<file path="src/rtl/zavala_pkg.sv">
// Shared definitions for the zavala miner host poller: register map, status bits, FSM states.
package zavala_pkg;

   localparam logic [4:0] ADDR_STATUS = 5'd0;
   localparam logic [4:0] ADDR_NONCE  = 5'd1;
   localparam logic [4:0] ADDR_HASH0  = 5'd2;

   localparam int STAT_BUSY_BIT  = 0;
   localparam int STAT_FOUND_BIT = 1;

   typedef enum logic [3:0] {
      S_IDLE,
      S_KICK,
      S_WAIT,
      S_POLL_RD,
      S_POLL_CHK,
      S_FETCH_RD,
      S_FETCH_CAP,
      S_EMIT,
      S_CLEAR
   } poll_state_t;

   // Word index 0 is the nonce; hash words follow at ascending addresses.
   function automatic logic [4:0] word_addr(input logic [4:0] idx);
      return ADDR_NONCE + idx;
   endfunction

endpackage

</file>
<file path="src/rtl/zavala_host_poller_if.sv">
// Miner register port plus the result stream, grouped for the host poller.
interface zavala_host_poller_if;
   logic        read;
   logic        write;
   logic [4:0]  op_address;
   logic [31:0] readdata;
   logic [31:0] res_data;
   logic        res_valid;
   logic        res_ready;
   logic        res_last;

   modport master (
      output read, write, op_address, res_data, res_valid, res_last,
      input  readdata, res_ready
   );

   modport slave (
      input  read, write, op_address, res_data, res_valid, res_last,
      output readdata, res_ready
   );
endinterface

</file>
<file path="src/rtl/zavala_poll_timer.sv">
// Loadable down-counter with zero flag; paces the idle gap between status polls.
module zavala_poll_timer #(
   parameter int W = 4
) (
   input  logic         clk,
   input  logic         rst,
   input  logic         load,
   input  logic         en,
   input  logic [W-1:0] load_val,
   output logic         zero
);

   logic [W-1:0] count;

   always_ff @(posedge clk or posedge rst) begin
      if (rst) begin
         count <= '0;
      end else if (load) begin
         count <= load_val;
      end else if (en && (count != '0)) begin
         count <= count - W'(1);
      end
   end

   assign zero = (count == '0);

endmodule

</file>
<file path="src/rtl/zavala_host_poller.sv">
// Host-side poller for the zavala miner: kick, poll status, stream nonce+hash, clear.
// Optional poll timeout enabled by defining ZAVALA_POLL_TIMEOUT_EN.
//
// state       | meaning
// S_IDLE      | waiting for start
// S_KICK      | write STATUS to launch a job
// S_WAIT      | idle gap before the next status read
// S_POLL_RD   | read strobe on STATUS
// S_POLL_CHK  | readdata holds STATUS; decide found / keep polling / time out
// S_FETCH_RD  | read strobe on NONCE or a HASH word
// S_FETCH_CAP | readdata holds the word; load result register
// S_EMIT      | result word presented, waiting for res_ready
// S_CLEAR     | write NONCE to clear the miner
module zavala_host_poller
   import zavala_pkg::*;
#(
   parameter int POLL_INTERVAL = 1000,
   parameter int HASH_WORDS    = 8,
   parameter int TIMEOUT_POLLS = 65536
) (
   input  logic clk,
   input  logic rst,
   input  logic start,
   input  logic abort,
   output logic busy,
   output logic done,
   output logic timeout,
   zavala_host_poller_if.master bus
);

   localparam int IW = $clog2(HASH_WORDS + 2);
   localparam int TW = (POLL_INTERVAL < 1) ? 1 : $clog2(POLL_INTERVAL + 1);
   // The POLL_CHK cycle already counts as one idle cycle, so the post-check gap is one shorter.
   localparam int LD_KICK = (POLL_INTERVAL >= 1) ? POLL_INTERVAL - 1 : 0;
   localparam int LD_CHK  = (POLL_INTERVAL >= 2) ? POLL_INTERVAL - 2 : 0;
   localparam logic [IW-1:0] LAST_IDX = IW'(HASH_WORDS);

   poll_state_t   state;
   logic [IW-1:0] idx;
   logic          read_q;
   logic          write_q;
   logic [4:0]    addr_q;
   logic [31:0]   data_q;
   logic          valid_q;
   logic          last_q;

   logic          tmr_load;
   logic          tmr_en;
   logic [TW-1:0] tmr_val;
   logic          tmr_zero;

   assign tmr_load = (state != S_WAIT);
   assign tmr_en   = (state == S_WAIT);
   assign tmr_val  = (state == S_KICK) ? TW'(LD_KICK) : TW'(LD_CHK);

   zavala_poll_timer #(.W(TW)) u_timer (
      .clk      (clk),
      .rst      (rst),
      .load     (tmr_load),
      .en       (tmr_en),
      .load_val (tmr_val),
      .zero     (tmr_zero)
   );

`ifdef ZAVALA_POLL_TIMEOUT_EN
   logic [16:0] polls;
   logic        timeout_q;
   assign timeout = timeout_q;
`else
   assign timeout = 1'b0;
`endif

   always_ff @(posedge clk or posedge rst) begin
      if (rst) begin
         state   <= S_IDLE;
         idx     <= '0;
         busy    <= 1'b0;
         done    <= 1'b0;
         read_q  <= 1'b0;
         write_q <= 1'b0;
         addr_q  <= ADDR_STATUS;
         data_q  <= '0;
         valid_q <= 1'b0;
         last_q  <= 1'b0;
`ifdef ZAVALA_POLL_TIMEOUT_EN
         polls     <= '0;
         timeout_q <= 1'b0;
`endif
      end else begin
         read_q  <= 1'b0;
         write_q <= 1'b0;
         addr_q  <= ADDR_STATUS;
         done    <= 1'b0;
`ifdef ZAVALA_POLL_TIMEOUT_EN
         timeout_q <= 1'b0;
`endif
         if (abort) begin
            state   <= S_IDLE;
            busy    <= 1'b0;
            valid_q <= 1'b0;
            last_q  <= 1'b0;
            idx     <= '0;
         end else begin
            case (state)
               S_IDLE: begin
                  if (start) begin
                     state   <= S_KICK;
                     busy    <= 1'b1;
                     write_q <= 1'b1;
                     addr_q  <= ADDR_STATUS;
`ifdef ZAVALA_POLL_TIMEOUT_EN
                     polls   <= '0;
`endif
                  end
               end
               S_KICK: begin
                  if (POLL_INTERVAL == 0) begin
                     state  <= S_POLL_RD;
                     read_q <= 1'b1;
                  end else begin
                     state  <= S_WAIT;
                  end
               end
               S_WAIT: begin
                  if (tmr_zero) begin
                     state  <= S_POLL_RD;
                     read_q <= 1'b1;
                  end
               end
               S_POLL_RD: begin
                  state <= S_POLL_CHK;
`ifdef ZAVALA_POLL_TIMEOUT_EN
                  polls <= polls + 17'd1;
`endif
               end
               S_POLL_CHK: begin
                  if (bus.readdata[STAT_FOUND_BIT]) begin
                     state  <= S_FETCH_RD;
                     idx    <= '0;
                     read_q <= 1'b1;
                     addr_q <= ADDR_NONCE;
`ifdef ZAVALA_POLL_TIMEOUT_EN
                  end else if (polls == 17'(TIMEOUT_POLLS)) begin
                     state     <= S_CLEAR;
                     write_q   <= 1'b1;
                     addr_q    <= ADDR_NONCE;
                     timeout_q <= 1'b1;
`endif
                  end else if (POLL_INTERVAL <= 1) begin
                     state  <= S_POLL_RD;
                     read_q <= 1'b1;
                  end else begin
                     state  <= S_WAIT;
                  end
               end
               S_FETCH_RD: begin
                  state <= S_FETCH_CAP;
               end
               S_FETCH_CAP: begin
                  data_q  <= bus.readdata;
                  valid_q <= 1'b1;
                  last_q  <= (idx == LAST_IDX);
                  state   <= S_EMIT;
               end
               S_EMIT: begin
                  if (bus.res_ready) begin
                     valid_q <= 1'b0;
                     last_q  <= 1'b0;
                     if (last_q) begin
                        state   <= S_CLEAR;
                        write_q <= 1'b1;
                        addr_q  <= ADDR_NONCE;
                        done    <= 1'b1;
                     end else begin
                        state  <= S_FETCH_RD;
                        idx    <= idx + IW'(1);
                        read_q <= 1'b1;
                        addr_q <= word_addr(5'(idx + IW'(1)));
                     end
                  end
               end
               S_CLEAR: begin
                  state <= S_IDLE;
                  busy  <= 1'b0;
               end
               default: begin
                  state <= S_IDLE;
                  busy  <= 1'b0;
               end
            endcase
         end
      end
   end

   assign bus.read       = read_q;
   assign bus.write      = write_q;
   assign bus.op_address = addr_q;
   assign bus.res_data   = data_q;
   assign bus.res_valid  = valid_q;
   assign bus.res_last   = last_q;

endmodule

</file>
<file path="src/flat_wrapper.sv">
// flat-port wrapper written by rule: the top's interface ports become plain ports
module zavala_host_poller_flat import zavala_pkg::*;
#(
   parameter int POLL_INTERVAL = 1000,
   parameter int HASH_WORDS    = 8,
   parameter int TIMEOUT_POLLS = 65536
)
  (clk, rst, start, abort, busy, done, timeout, bus_read, bus_write, bus_op_address, bus_res_data, bus_res_valid, bus_res_last, bus_readdata, bus_res_ready);
  zavala_host_poller_if bus_i ();
  input  logic clk;
  input  logic rst;
  input  logic start;
  input  logic abort;
  output logic busy;
  output logic done;
  output logic timeout;
  output wire logic [$bits(bus_i.read)-1:0] bus_read;
  output wire logic [$bits(bus_i.write)-1:0] bus_write;
  output wire logic [$bits(bus_i.op_address)-1:0] bus_op_address;
  output wire logic [$bits(bus_i.res_data)-1:0] bus_res_data;
  output wire logic [$bits(bus_i.res_valid)-1:0] bus_res_valid;
  output wire logic [$bits(bus_i.res_last)-1:0] bus_res_last;
  input wire logic [$bits(bus_i.readdata)-1:0] bus_readdata;
  input wire logic [$bits(bus_i.res_ready)-1:0] bus_res_ready;
  assign bus_read = bus_i.read;
  assign bus_write = bus_i.write;
  assign bus_op_address = bus_i.op_address;
  assign bus_res_data = bus_i.res_data;
  assign bus_res_valid = bus_i.res_valid;
  assign bus_res_last = bus_i.res_last;
  assign bus_i.readdata = bus_readdata;
  assign bus_i.res_ready = bus_res_ready;
  zavala_host_poller #(.POLL_INTERVAL(POLL_INTERVAL), .HASH_WORDS(HASH_WORDS), .TIMEOUT_POLLS(TIMEOUT_POLLS)) u_core (.clk(clk), .rst(rst), .start(start), .abort(abort), .busy(busy), .done(done), .timeout(timeout), .bus(bus_i));
endmodule
</file>
<file path="config.mk">
export PLATFORM = asap7
export DESIGN_NAME = zavala_host_poller_flat
export DESIGN_NICKNAME = d
export VERILOG_FILES = /design/src/rtl/zavala_pkg.sv /design/src/rtl/zavala_host_poller_if.sv /design/src/rtl/zavala_poll_timer.sv /design/src/rtl/zavala_host_poller.sv /design/src/flat_wrapper.sv
export SDC_FILE = /design/constraint.sdc
export NUM_CORES = 1
export LEC_CHECK = 0
export ABC_AREA = 1
export BUFFER_PORTS_ARGS = -buffer_cell BUFx2_ASAP7_75t_R
export CAP_MARGIN = 20
export CELL_PAD_IN_SITES_DETAIL_PLACEMENT = 1
export CELL_PAD_IN_SITES_GLOBAL_PLACEMENT = 1
export CORE_ASPECT_RATIO = 1.1
export CORE_MARGIN = 1.5
export CORE_UTILIZATION = 40
export CORNER = BC
export DETAILED_ROUTE_END_ITERATION = 7
export GPL_TIMING_DRIVEN = 0
export PLACE_DENSITY_LB_ADDON = 0.3
export SYNTH_ARGS = -nofsm -noshare
export SYNTH_HDL_FRONTEND = slang
export SYNTH_HIERARCHICAL = 1
export SYNTH_MINIMUM_KEEP_SIZE = 0
export SYNTH_SLANG_ARGS = --single-unit
</file>
<file path="constraint.sdc">
# times in ps, capacitances in fF
create_clock -name clk -period 510 [get_ports clk]
set_clock_uncertainty 20 [all_clocks]
set_input_delay 76.5 -clock clk [delete_from_list [all_inputs] [get_ports clk]]
set_output_delay 76.5 -clock clk [all_outputs]
set_load 1 [all_outputs]
</file>
==> impl_metrics.csv, run 1 <==
group,metric,value,unit
run_status,status,"complete, no violations",
worst_setup_path,timing_worst_setup_path_type,"register to output port",
sta,timing.final.crit_share,0.475,
power_and_ir_drop,switching_share,0.393,
power_and_ir_drop,p_seq_frac,0.354,
worst_setup_path,cp_top_family,"buffers and inverters",
grt,overflow,0,
detailed_routing,routed_wl,1110,um
grt,grt_pass1_wl,1790,um
run,drv_cap,0,
die,die_area,203,um2
sta,setup_viol,0,
sta,worst_slew_pin_slew,119,ps
die,die_w,13.7,um
detailed_routing,vias_per_cell,5.89,
worst_setup_path,critPathBufInv,3,
clock_network,cts_hold_buf,0,
hold_path,worstHoldPathType,"register to register",
clock_network,insertion_delay,47,ps
grt,grt_use_total,0.0693,
sta,rsz0062_at_grt,"no",
clock_network,clock_sinks,61,
placed_design,port_buffers,78,
worst_setup_path,cp_slowest_stage_delay,40,ps
die,initial_core_util,0.408,
clock_network,cts_tree,"built",
power_and_ir_drop,internal_power,0.466,mW
final_layout,final_nets,565,
clock_network,cts-root-buf,"BUFx4",
logic_synthesis,synth-seq-cells,61,
worst_setup_path,r2r_cells,8,
clock_network,clockBufferDepth,2,
power_and_ir_drop,powerDensity,12000,nW/um2
sta,finalSetupTns,0,ps
detailed_routing,wl_per_cell,1.79,um
final_layout,postLayoutCoreUtil,0.516,
die,io_pins,81,
logic_synthesis,synth_cell_types,31,
die,die_h,14.8,um
sta,layout_min_cycle_time,242,ps
worst_setup_path,cp.arrival,146,ps
worst_setup_path,slowest_stage,"DFFASRHQNx1",
worst_setup_path,crit_path_frequent_cell,"BUFx2",
clock_network,cts.reportedPaths.clkPinSlew,17,ps
die,fp-row-count,43,
detailed_routing,drt_iter0_drc,64,
power_and_ir_drop,p_switching,0.302,mW
final_layout,drive_gt1_frac,0.360,
power_and_ir_drop,comb_power_share,0.457,
worst_setup_path,worst_setup_path_end_kind,"output port",
worst_setup_path,critPathMaxFanout,7,
clock_network,cts_buffers,9,
sta,slew_violations,0,
clock_network,cts_resized,0,
clock_network,cts_setup_buffers,0,
final_layout,final_common_cell,"BUFx2",
worst_setup_path,cp.required,414,ps
logic_synthesis,netlist_instances,369,
final_layout,mostFrequentLayoutCells,"BUFx2, INVx1, TIEHIx1",
die,core,124,um2
logic_synthesis,syn-mean-instance-area,0.137,um2
worst_setup_path,critical_path_depth,3,
final_layout,synthToLayoutAreaGrowth,26.4,%
grt,grt_pass1_vias,3646,
power_and_ir_drop,p_leak,32.5,nW
power_and_ir_drop,clockPowerShare,0.189,
placed_design,routabilityCongestion,0.506,
sta,relSlewSlack,0.629,
power_and_ir_drop,worst_ir_drop_vdd,5.65,mV
sta,finalHoldViolCount,0,
sta,fmax,4130,MHz
logic_synthesis,yosysWarnings,34,
detailed_routing,first_pass_iters,2,
detailed_routing,drc,0,
detailed_routing,vias,3647,
placed_design,dpl.hpwl,890,um
logic_synthesis,syn-cell-area,50.7,um2
clock_network,htreeDepth,3,
logic_synthesis,seq_area_frac_synth,0.456,
detailed_routing,antenna_left,0,
worst_setup_path,crit_chain,"BUFx2 > INVx1 > BUFx2",
worst_setup_path,crit_path_start_kind,"register",
grt,grt_max_degree,21,
hold_path,hold_depth,1,
final_layout,num_antenna_cells,0,
==> registers in the layout, summed over array words and instances, names as in the netlist <==
name                   count
u_core/state               4
u_core/busy                1
u_core/bus.write           1
u_core/idx                 4
u_core/bus.read            1
u_core/bus.op_address      5
u_core/bus.res_valid       1
u_core/bus.res_last        1
u_core/u_timer/count      10
u_core/bus.res_data       32
u_core/done                1
==> final timing paths <==
path | end | from | slack (ps)
max in group asynchronous | u_core/bus.op_address[3] | rst | 348
min in group asynchronous | u_core/u_timer/count[3] | rst | 24
hold reg to reg | u_core/bus.res_valid | u_core/bus.res_valid | 19
setup reg to reg | u_core/u_timer/count[3] | u_core/state[3] | 275
setup / recovery | bus_res_last | u_core/bus.res_last | 268
hold / removal | u_core/bus.res_valid | u_core/bus.res_valid | 19
==> worst reg2reg max path, stage by stage, from the launching register on <==
cell	delay [ps]
DFFASRHQNx1	55
AND2x2	29
INVx3	11
NOR2x2	13
INVx1	18
INVx1	29
NAND2x1	23
OAI22x1	13
OAI21x1	10
==> cell usage after synthesis, drive strengths merged <==
library cell | instances | area (um2)
NAND2 | 32 | 3.27
OR4 | 1 | 0.102
OAI22 | 3 | 0.437
INV | 78 | 3.56
AND4 | 3 | 0.306
OA21 | 7 | 0.714
AO32 | 1 | 0.117
AND3 | 37 | 3.24
TIELO | 1 | 0.0437
BUF | 18 | 1.65
OAI21 | 24 | 2.80
NOR3 | 3 | 0.481
NAND3 | 6 | 1.22
OA211 | 1 | 0.117
XOR2 | 3 | 0.481
TIEHI | 2 | 0.0875
AOI21 | 11 | 1.28
DFFASRHQN | 61 | 23.1
AO21 | 39 | 3.83
OR5 | 1 | 0.117
NOR2 | 24 | 2.57
AND2 | 11 | 0.962
OR2 | 2 | 0.175
==> layout make-up <==
type                    count  area, um2
repair buffers             80       6.15
fillers                   904       60.1
clock buffers              12       1.40
inverters                  78       3.56
multi-input cells         209       22.2
tie cells                  71       3.11
well taps                  86       2.51
flip-flops and latches     61       23.1
clock inverters             4      0.365
plain buffers              18       1.65
==> power groups by stage <==
stage	clock network (mW)	logic, mW	registers, mW
after floorplan	0	0.268	0.272
after global placement	0	0.347	0.275
after detailed placement	0	0.353	0.277
after CTS	0.147	0.355	0.272
after global routing	0.154	0.371	0.275
final	0.145	0.351	0.272
==> per-stage QoR <==
stage | area [um2] | total power [mW] | cells | worst slack, ps | hold WS (ps)
4_1_cts | 64.1 | 0.773 | 619 | 266 | 19.4
3_3_place_gp | 61.8 | 0.622 | 601 | 280 | 18.1
3_5_place_dp | 62.3 | 0.629 | 603 | 280 | 19.3
6_report | 64.1 | 0.768 | 619 | 268 | 18.9
5_1_grt | 64.1 | 0.800 | 619 | 260 | 20.6
2_1_floorplan | 53.7 | 0.540 | 437 | 296 | 16.9
==> cell families after synthesis <==
| group | Yosys count | share of synthesized area |
|---|---|---|
| xor+xnor | 3 | 0.00949 |
| simple gates | 120 | 0.245 |
| compound gates | 86 | 0.184 |
| flops | 61 | 0.456 |
| other cells | 3 | 0.00259 |
| buf+inv | 96 | 0.103 |
==> layer usage <==
metal | wire (um) | vias to the layer above | track usage | share of wire
M4 | 71 | 50 | 0.0227 | 0.064
M1 | - | 1405 | - | -
M2 | 438 | 2030 | 0.150 | 0.40
M3 | 554 | 162 | 0.141 | 0.50
M7 | 0 | - | 0 | 0
M6 | 0 | 0 | 0 | 0
M5 | 43 | 0 | 0.0242 | 0.039
Power figures use the tool's default switching activity.
==> run 2, diff against run 1 <==
--- a/config.mk
+++ b/config.mk
@@ -5,7 +5,7 @@
 export SDC_FILE = /design/constraint.sdc
 export NUM_CORES = 1
 export LEC_CHECK = 0
-export ABC_AREA = 1
+export ABC_AREA = 0
 export BUFFER_PORTS_ARGS = -buffer_cell BUFx2_ASAP7_75t_R
 export CAP_MARGIN = 20
 export CELL_PAD_IN_SITES_DETAIL_PLACEMENT = 1
==> constraint.sdc (replaced) <==
# times in ps, capacitances in fF
create_clock -name clk -period 230 [get_ports clk]
set_clock_uncertainty 20 [all_clocks]
set_input_delay 34.5 -clock clk [delete_from_list [all_inputs] [get_ports clk]]
set_output_delay 34.5 -clock clk [all_outputs]
set_load 1 [all_outputs]
==> run 2 against run 1 <==
Effect of this change:
- via count up 0.66%
- global-route usage up 0.46 points
- synthesized cell count down 12%
- worst setup slack worse by 260 ps
- first-iteration DRC count up 6.3%
- routed wire length up 2.9%
- die area down 5.8%
- area after synthesis down 7.3%
- sequential share of layout area down 0.93 points
- core utilization up 6.0 points
- flip-flop and latch count unchanged
- critical path type is now register to register
- critical endpoint is now u_core/u_timer/count[4]
==> impl_metrics.csv, run 2 <==
group,metric,value,unit
grt,grt_pass1_vias,3633,
detailed_routing,vias_per_cell,5.71,
sta,rsz0062_at_grt,"no",
sta,finalSetupTns,0,ps
final_layout,synthToLayoutAreaGrowth,40.0,%
power_and_ir_drop,p_switching,0.641,mW
clock_network,cts-root-buf,"BUFx4",
detailed_routing,wl_m2,460,um
clock_network,cts_tree,"built",
placed_design,dp_cells,556,
sta,worst_slew_pin_slew,95.4,ps
sta,slew_violations,0,
clock_network,htreeDepth,3,
worst_setup_path,crit_path_start_kind,"register",
final_layout,num_antenna_cells,0,
grt,grt_max_degree,23,
logic_synthesis,synth_flop_cell,"DFFASRHQNx1",
logic_synthesis,synthArstFlopShare,1.00,
clock_network,clockBufferDepth,2,
logic_synthesis,synth-seq-cells,61,
final_layout,stdcell_count,643,
power_and_ir_drop,fin_total_pwr,1.83,mW
logic_synthesis,synthTopCellsByCount,"DFFASRHQNx1, INVx1, NAND2x1",
logic_synthesis,yosysTopAreaCell,"DFFASRHQNx1",
sta,fmax,4430,MHz
logic_synthesis,synth_cell_types,36,
logic_synthesis,seq_area_frac_synth,0.492,
sta,setup_viol,0,
die,io_pins,81,
detailed_routing,first_pass_iters,2,
final_layout,mostFrequentLayoutCells,"BUFx2, TIEHIx1, DFFASRHQNx1",
power_and_ir_drop,internal_power,1.19,mW
power_and_ir_drop,p_leak,33.6,nW
placed_design,routabilityCongestion,0.515,
worst_setup_path,cp.arrival,249,ps
die,core,114,um2
die,die_w,13.3,um
placed_design,port_buffers,78,
clock_network,cts.reportedPaths.clkPinSlew,16,ps
grt,grt_use_total,0.0739,
sta,timing.final.crit_share,0.981,
clock_network,clock_sinks,61,
worst_setup_path,timing_worst_setup_path_type,"register to register",
logic_synthesis,syn-mean-instance-area,0.144,um2
run_status,status,"complete, no violations",
detailed_routing,drc,0,
final_layout,stdcell_area,65.8,um2
run,drv_cap,0,
sta,relSlewSlack,0.702,
grt,overflow,0,
clock_network,cts_buffers,9,
worst_setup_path,cp.required,253,ps
detailed_routing,wl_per_cell,1.77,um
logic_synthesis,netlist_instances,326,
die,fp-row-count,41,
placed_design,dpl.hpwl,783,um
sta,finalHoldViolCount,0,
power_and_ir_drop,worst_ir_drop_vdd,11.9,mV
detailed_routing,antenna_left,0,
placed_design,dpl_cell_area,58.6,um2
final_layout,drive_gt1_frac,0.465,
worst_setup_path,worst_setup_path_end_kind,"register",
detailed_routing,vias,3671,
final_layout,largest_reg_flops,32,
die,die_h,14.4,um
final_layout,final_nets,593,
sta,layout_min_cycle_time,226,ps
power_and_ir_drop,switching_share,0.351,
final_layout,final_common_cell,"BUFx2",
clock_network,cts_setup_buffers,0,
die,initial_core_util,0.412,
detailed_routing,wl_m3,580,um
logic_synthesis,yosysWarnings,34,
detailed_routing,drt_iter0_drc,68,
die,die_area,192,um2
hold_path,worstHoldPathType,"primary input to asynchronous set/reset pin",
logic_synthesis,synth.area.top_cells,"DFFASRHQNx1, NAND2x1, OA21x2",
power_and_ir_drop,p_seq_frac,0.384,
logic_synthesis,syn-cell-area,47.0,um2
power_and_ir_drop,comb_power_share,0.436,
power_and_ir_drop,powerDensity,27800,nW/um2
worst_setup_path,critPathMaxFanout,10,
detailed_routing,routed_wl,1140,um
power_and_ir_drop,clockPowerShare,0.180,
grt,grt_pass1_wl,1850,um
clock_network,insertion_delay,47,ps
logic_synthesis,synth_top_area_frac,0.492,
detailed_routing,wl_m4,63,um
==> run 2: logic make-up after synthesis <==
group           share of synthesized area
xor+xnor                           0.0177
flops                               0.492
other cells                       0.00279
compound gates                      0.192
simple gates                        0.200
buf+inv                            0.0959
==> run 2: worst paths after layout <==
check / startpoint / to / slack (ps) / cells after the start
setup / recovery: u_core/state[1] / u_core/u_timer/count[4] / 4 / 8
max in group asynchronous: rst / u_core/bus.op_address[1] / 109 / 5
setup reg to reg: u_core/state[1] / u_core/u_timer/count[4] / 4 / 8
hold / removal: rst / u_core/bus.res_data[3] / 0.5 / 3
hold reg to reg: u_core/bus.res_valid / u_core/bus.res_valid / 19 / 1
min in group clk: bus_readdata[2] / u_core/bus.res_data[2] / 4 / 4
==> run 2: worst max-delay path, stage by stage (launching register included) <==
cell and delay [ps]:
DFFASRHQNx1 47, BUFx6f 20, INVx2 10, AND4x2 30, BUFx6f 17, NAND3x1 9
AO31x2 26, OR3x1 24, AO31x2 15
==> run 2: per-stage QoR <==
stage	setup WS, ps	util	hold WS [ps]
CTS	0.727	0.575	0.699
floorplan	1.60	-	12.6
detailed placement	-18.9	0.513	18.9
global placement	-17.5	0.508	18.2
global route	0.419	0.576	2.17
finish	4.46	0.576	0.476
==> run 2: what timing repair did <==
action,CTS,global route
pin swaps,1,0
cloned,0,0
hold buffers,71,0
setup endpoints to repair,6,6
hold endpoints to repair,68,0
gates resized for setup,3,2
==> run 2: layout make-up <==
cell class,count,area [um2]
fillers,871,48.4
flip-flops and latches,61,23.1
multi-input cells,180,19.2
repair buffers,151,11.4
tie cells,71,3.11
inverters,62,2.77
well taps,82,2.39
plain buffers,20,1.84
clock buffers,12,1.50
clock inverters,4,0.350
==> run 2: per-layer routing <==
metal	global-route usage	vias up	part of all wire
M1	-	1443	-
M2	0.165	2020	0.40
M3	0.152	163	0.51
M4	0.0220	45	0.055
M5	0.0213	0	0.031
M6	0	0	0
M7	0	-	0
==> run 2: power groups by stage <==
| stage | clock network (mW) | logic (mW) | registers (mW) |
|---|---|---|---|
| floorplan | 0 | 0.570 | 0.696 |
| global placement | 0 | 0.745 | 0.707 |
| detailed placement | 0 | 0.758 | 0.708 |
| CTS | 0.332 | 0.790 | 0.699 |
| global route | 0.343 | 0.838 | 0.712 |
| finish | 0.329 | 0.796 | 0.702 |
==> run 3, diff against run 2 <==
--- a/config.mk
+++ b/config.mk
@@ -11,7 +11,7 @@
 export CELL_PAD_IN_SITES_DETAIL_PLACEMENT = 1
 export CELL_PAD_IN_SITES_GLOBAL_PLACEMENT = 1
 export CORE_ASPECT_RATIO = 1.1
-export CORE_MARGIN = 1.5
+export CORE_MARGIN = 1
 export CORE_UTILIZATION = 40
 export CORNER = BC
 export DETAILED_ROUTE_END_ITERATION = 7
==> run 3 against run 2 <==
Effect of this change:
- non-clock buffer count rose by 2
- largest power group unchanged
- highest routed layer unchanged
- first-iteration DRC count down 15%
- hold slack improved by 6.0 ps
- via count increased by 1.7%
- cell count grew 0.16%
- worst setup slack gained 0.99 ps
- clock power up 2%
- routed wire length fell by 0.44%
- register-to-register slack barely moved
- largest cell class unchanged
- clock-buffer cell count up 1
- die area down 14%
- combinational power rose by 1%
==> impl_metrics.csv, run 3 (synthesis results as in run 2) <==
group,metric,value,unit
worst_setup_path,critPathMaxFanout,8,
sta,layout_min_cycle_time,225,ps
grt,overflow,0,
run,drv_cap,0,
detailed_routing,vias,3735,
die,die_w,12.3,um
sta,setup_viol,0,
worst_setup_path,slowest_stage,"DFFASRHQNx1",
sta,timing.final.crit_share,0.976,
clock_network,cts_tree,"built",
final_layout,stdcell_count,644,
final_layout,final_nets,595,
run_status,status,"complete, no violations",
placed_design,dp_cells,556,
die,die_h,13.4,um
power_and_ir_drop,worst_ir_drop_vdd,11.9,mV
final_layout,largest_reg_flops,32,
sta,fmax,4450,MHz
placed_design,routabilityCongestion,0.500,
placed_design,dpl_cell_area,58.5,um2
grt,grt_max_degree,21,
clock_network,insertion_delay,46,ps
clock_network,htreeDepth,3,
sta,finalSetupTns,0,ps
worst_setup_path,timing_worst_setup_path_type,"register to register",
sta,slew_violations,0,
grt,grt_pass1_wl,1850,um
die,die_area,165,um2
worst_setup_path,cp.required,251,ps
grt,grt_use_total,0.0869,
worst_setup_path,cp.arrival,246,ps
grt,grt_pass1_vias,3654,
detailed_routing,routed_wl,1140,um
worst_setup_path,r2r_slack,5,ps
sta,relSlewSlack,0.592,
die,io_pins,81,
detailed_routing,drc,0,
placed_design,dpl.hpwl,776,um
worst_setup_path,r2r_cells,8,
detailed_routing,antenna_left,0,
worst_setup_path,worst_setup_path_end_kind,"register",
clock_network,clock_sinks,61,
detailed_routing,drt_iter0_drc,58,
die,initial_core_util,0.414,
final_layout,final_common_cell,"BUFx2",
worst_setup_path,cp-endpoint,"u_core/u_timer/count[3]",
final_layout,stdcell_area,65.8,um2
grt,top_usage_layer,"M2",
die,core,114,um2
placed_design,port_buffers,78,
final_layout,mostFrequentLayoutCells,"BUFx2, TIEHIx1, DFFASRHQNx1",
worst_setup_path,r2r_start,"u_core/state[1]",
detailed_routing,vias_per_cell,5.80,
sta,finalHoldViolCount,0,
power_and_ir_drop,powerDensity,28000,nW/um2
final_layout,num_antenna_cells,0,
worst_setup_path,critPathLaunch,"u_core/state[1]",
clock_network,clockBufferDepth,2,
clock_network,cts-root-buf,"BUFx4",
worst_setup_path,cp_slowest_stage_delay,46,ps
worst_setup_path,critical_path_depth,8,
power_and_ir_drop,p_leak,33.7,nW
worst_setup_path,timing.rr.end,"u_core/u_timer/count[3]",
grt,use_m2,0.196,
sta,fin_hold_ws,6.48,ps
worst_setup_path,critPathBufInv,3,
grt,m3_usage,0.176,
detailed_routing,wl_per_cell,1.76,um
sta,worst_slew_pin_slew,131,ps
worst_setup_path,crit_path_start_kind,"register",
sta,rsz0062_at_grt,"no",
final_layout,drive_gt1_frac,0.466,
worst_setup_path,crit_chain,"BUFx6f > INVx2 > AND4x2 > BUFx6f > NAND3x1 > AO31x2 > OR3x1 > AO31x2",
die,fp-row-count,41,
clock_network,cts_buffers,9,
grt,m4_usage,0.0199,
clock_network,cts.reportedPaths.clkPinSlew,16,ps
detailed_routing,first_pass_iters,4,
final_layout,synthToLayoutAreaGrowth,40.1,%
hold_path,worstHoldPathType,"primary input to asynchronous set/reset pin",
worst_setup_path,cp_top_family,"simple AND/OR/NAND/NOR gates",
## run 3: cell types whose count changed in the layout (fill, tap and decap cells not counted), sizes merged
cell and change:
BUF +3, INV -2
## run 3: timing repair
item	in CTS	in global routing
setup buffers	0	2
endpoints found under the setup margin	6	6
pin swaps	0	0
hold buffers	71	0
hold endpoints to repair	62	0
gates resized for setup	4	2
## run 3: worst min-delay path by stage
stage | start | to | slack, ps | cells past startpoint
floorplan | rst | u_core/u_timer/count[0] | 13 | 1
global placement | u_core/bus.res_valid | u_core/bus.res_valid | 18 | 1
detailed placement | u_core/bus.res_valid | u_core/bus.res_valid | 19 | 1
CTS | bus_readdata[6] | u_core/bus.res_data[6] | 4 | 4
global route | bus_readdata[22] | u_core/bus.res_data[22] | 4 | 4
finish | rst | u_core/u_timer/count[8] | 6 | 4
## run 3: stage by stage
step	util	setup WS, ps	total power [mW]
after global placement	0.511	-17.9	1.45
after CTS	0.577	2.03	1.83
after floorplan	-	1.60	1.27
final	0.579	5.45	1.84
after detailed placement	0.515	-20.8	1.46
after global routing	0.579	0.199	1.91
## run 3: final cells by class
| class | instances | area, um2 |
|---|---|---|
| Buffer | 20 | 1.85 |
| Clock buffer | 13 | 1.68 |
| Clock inverter | 2 | 0.175 |
| Fill cell | 863 | 47.8 |
| Inverter | 62 | 2.77 |
| Multi-Input combinational cell | 180 | 19.2 |
| Sequential cell | 61 | 23.1 |
| Tap cell | 82 | 2.39 |
| Tie cell | 71 | 3.11 |
| Timing Repair Buffer | 153 | 11.5 |
## run 3: where the power goes
group	leakage, nW	switching (mW)	internal [mW]	total [mW]
Clock	1.50	0.148	0.186	0.334
Sequential	7.11	0.130	0.574	0.703
Combinational	25.1	0.358	0.447	0.805
Total	33.7	0.636	1.21	1.84
## run 3: tightest hold or removal path: stages
cell	delay [ps]
BUFx2	10
BUFx2	13
BUFx2	12
INVx1	26
## run 3: layer usage
metal | routed length, um | vias to the layer above
M7 | 0 | -
M6 | 0 | 0
M2 | 440 | 2052
M5 | 42 | 0
M1 | - | 1447
M3 | 572 | 194
M4 | 80 | 42
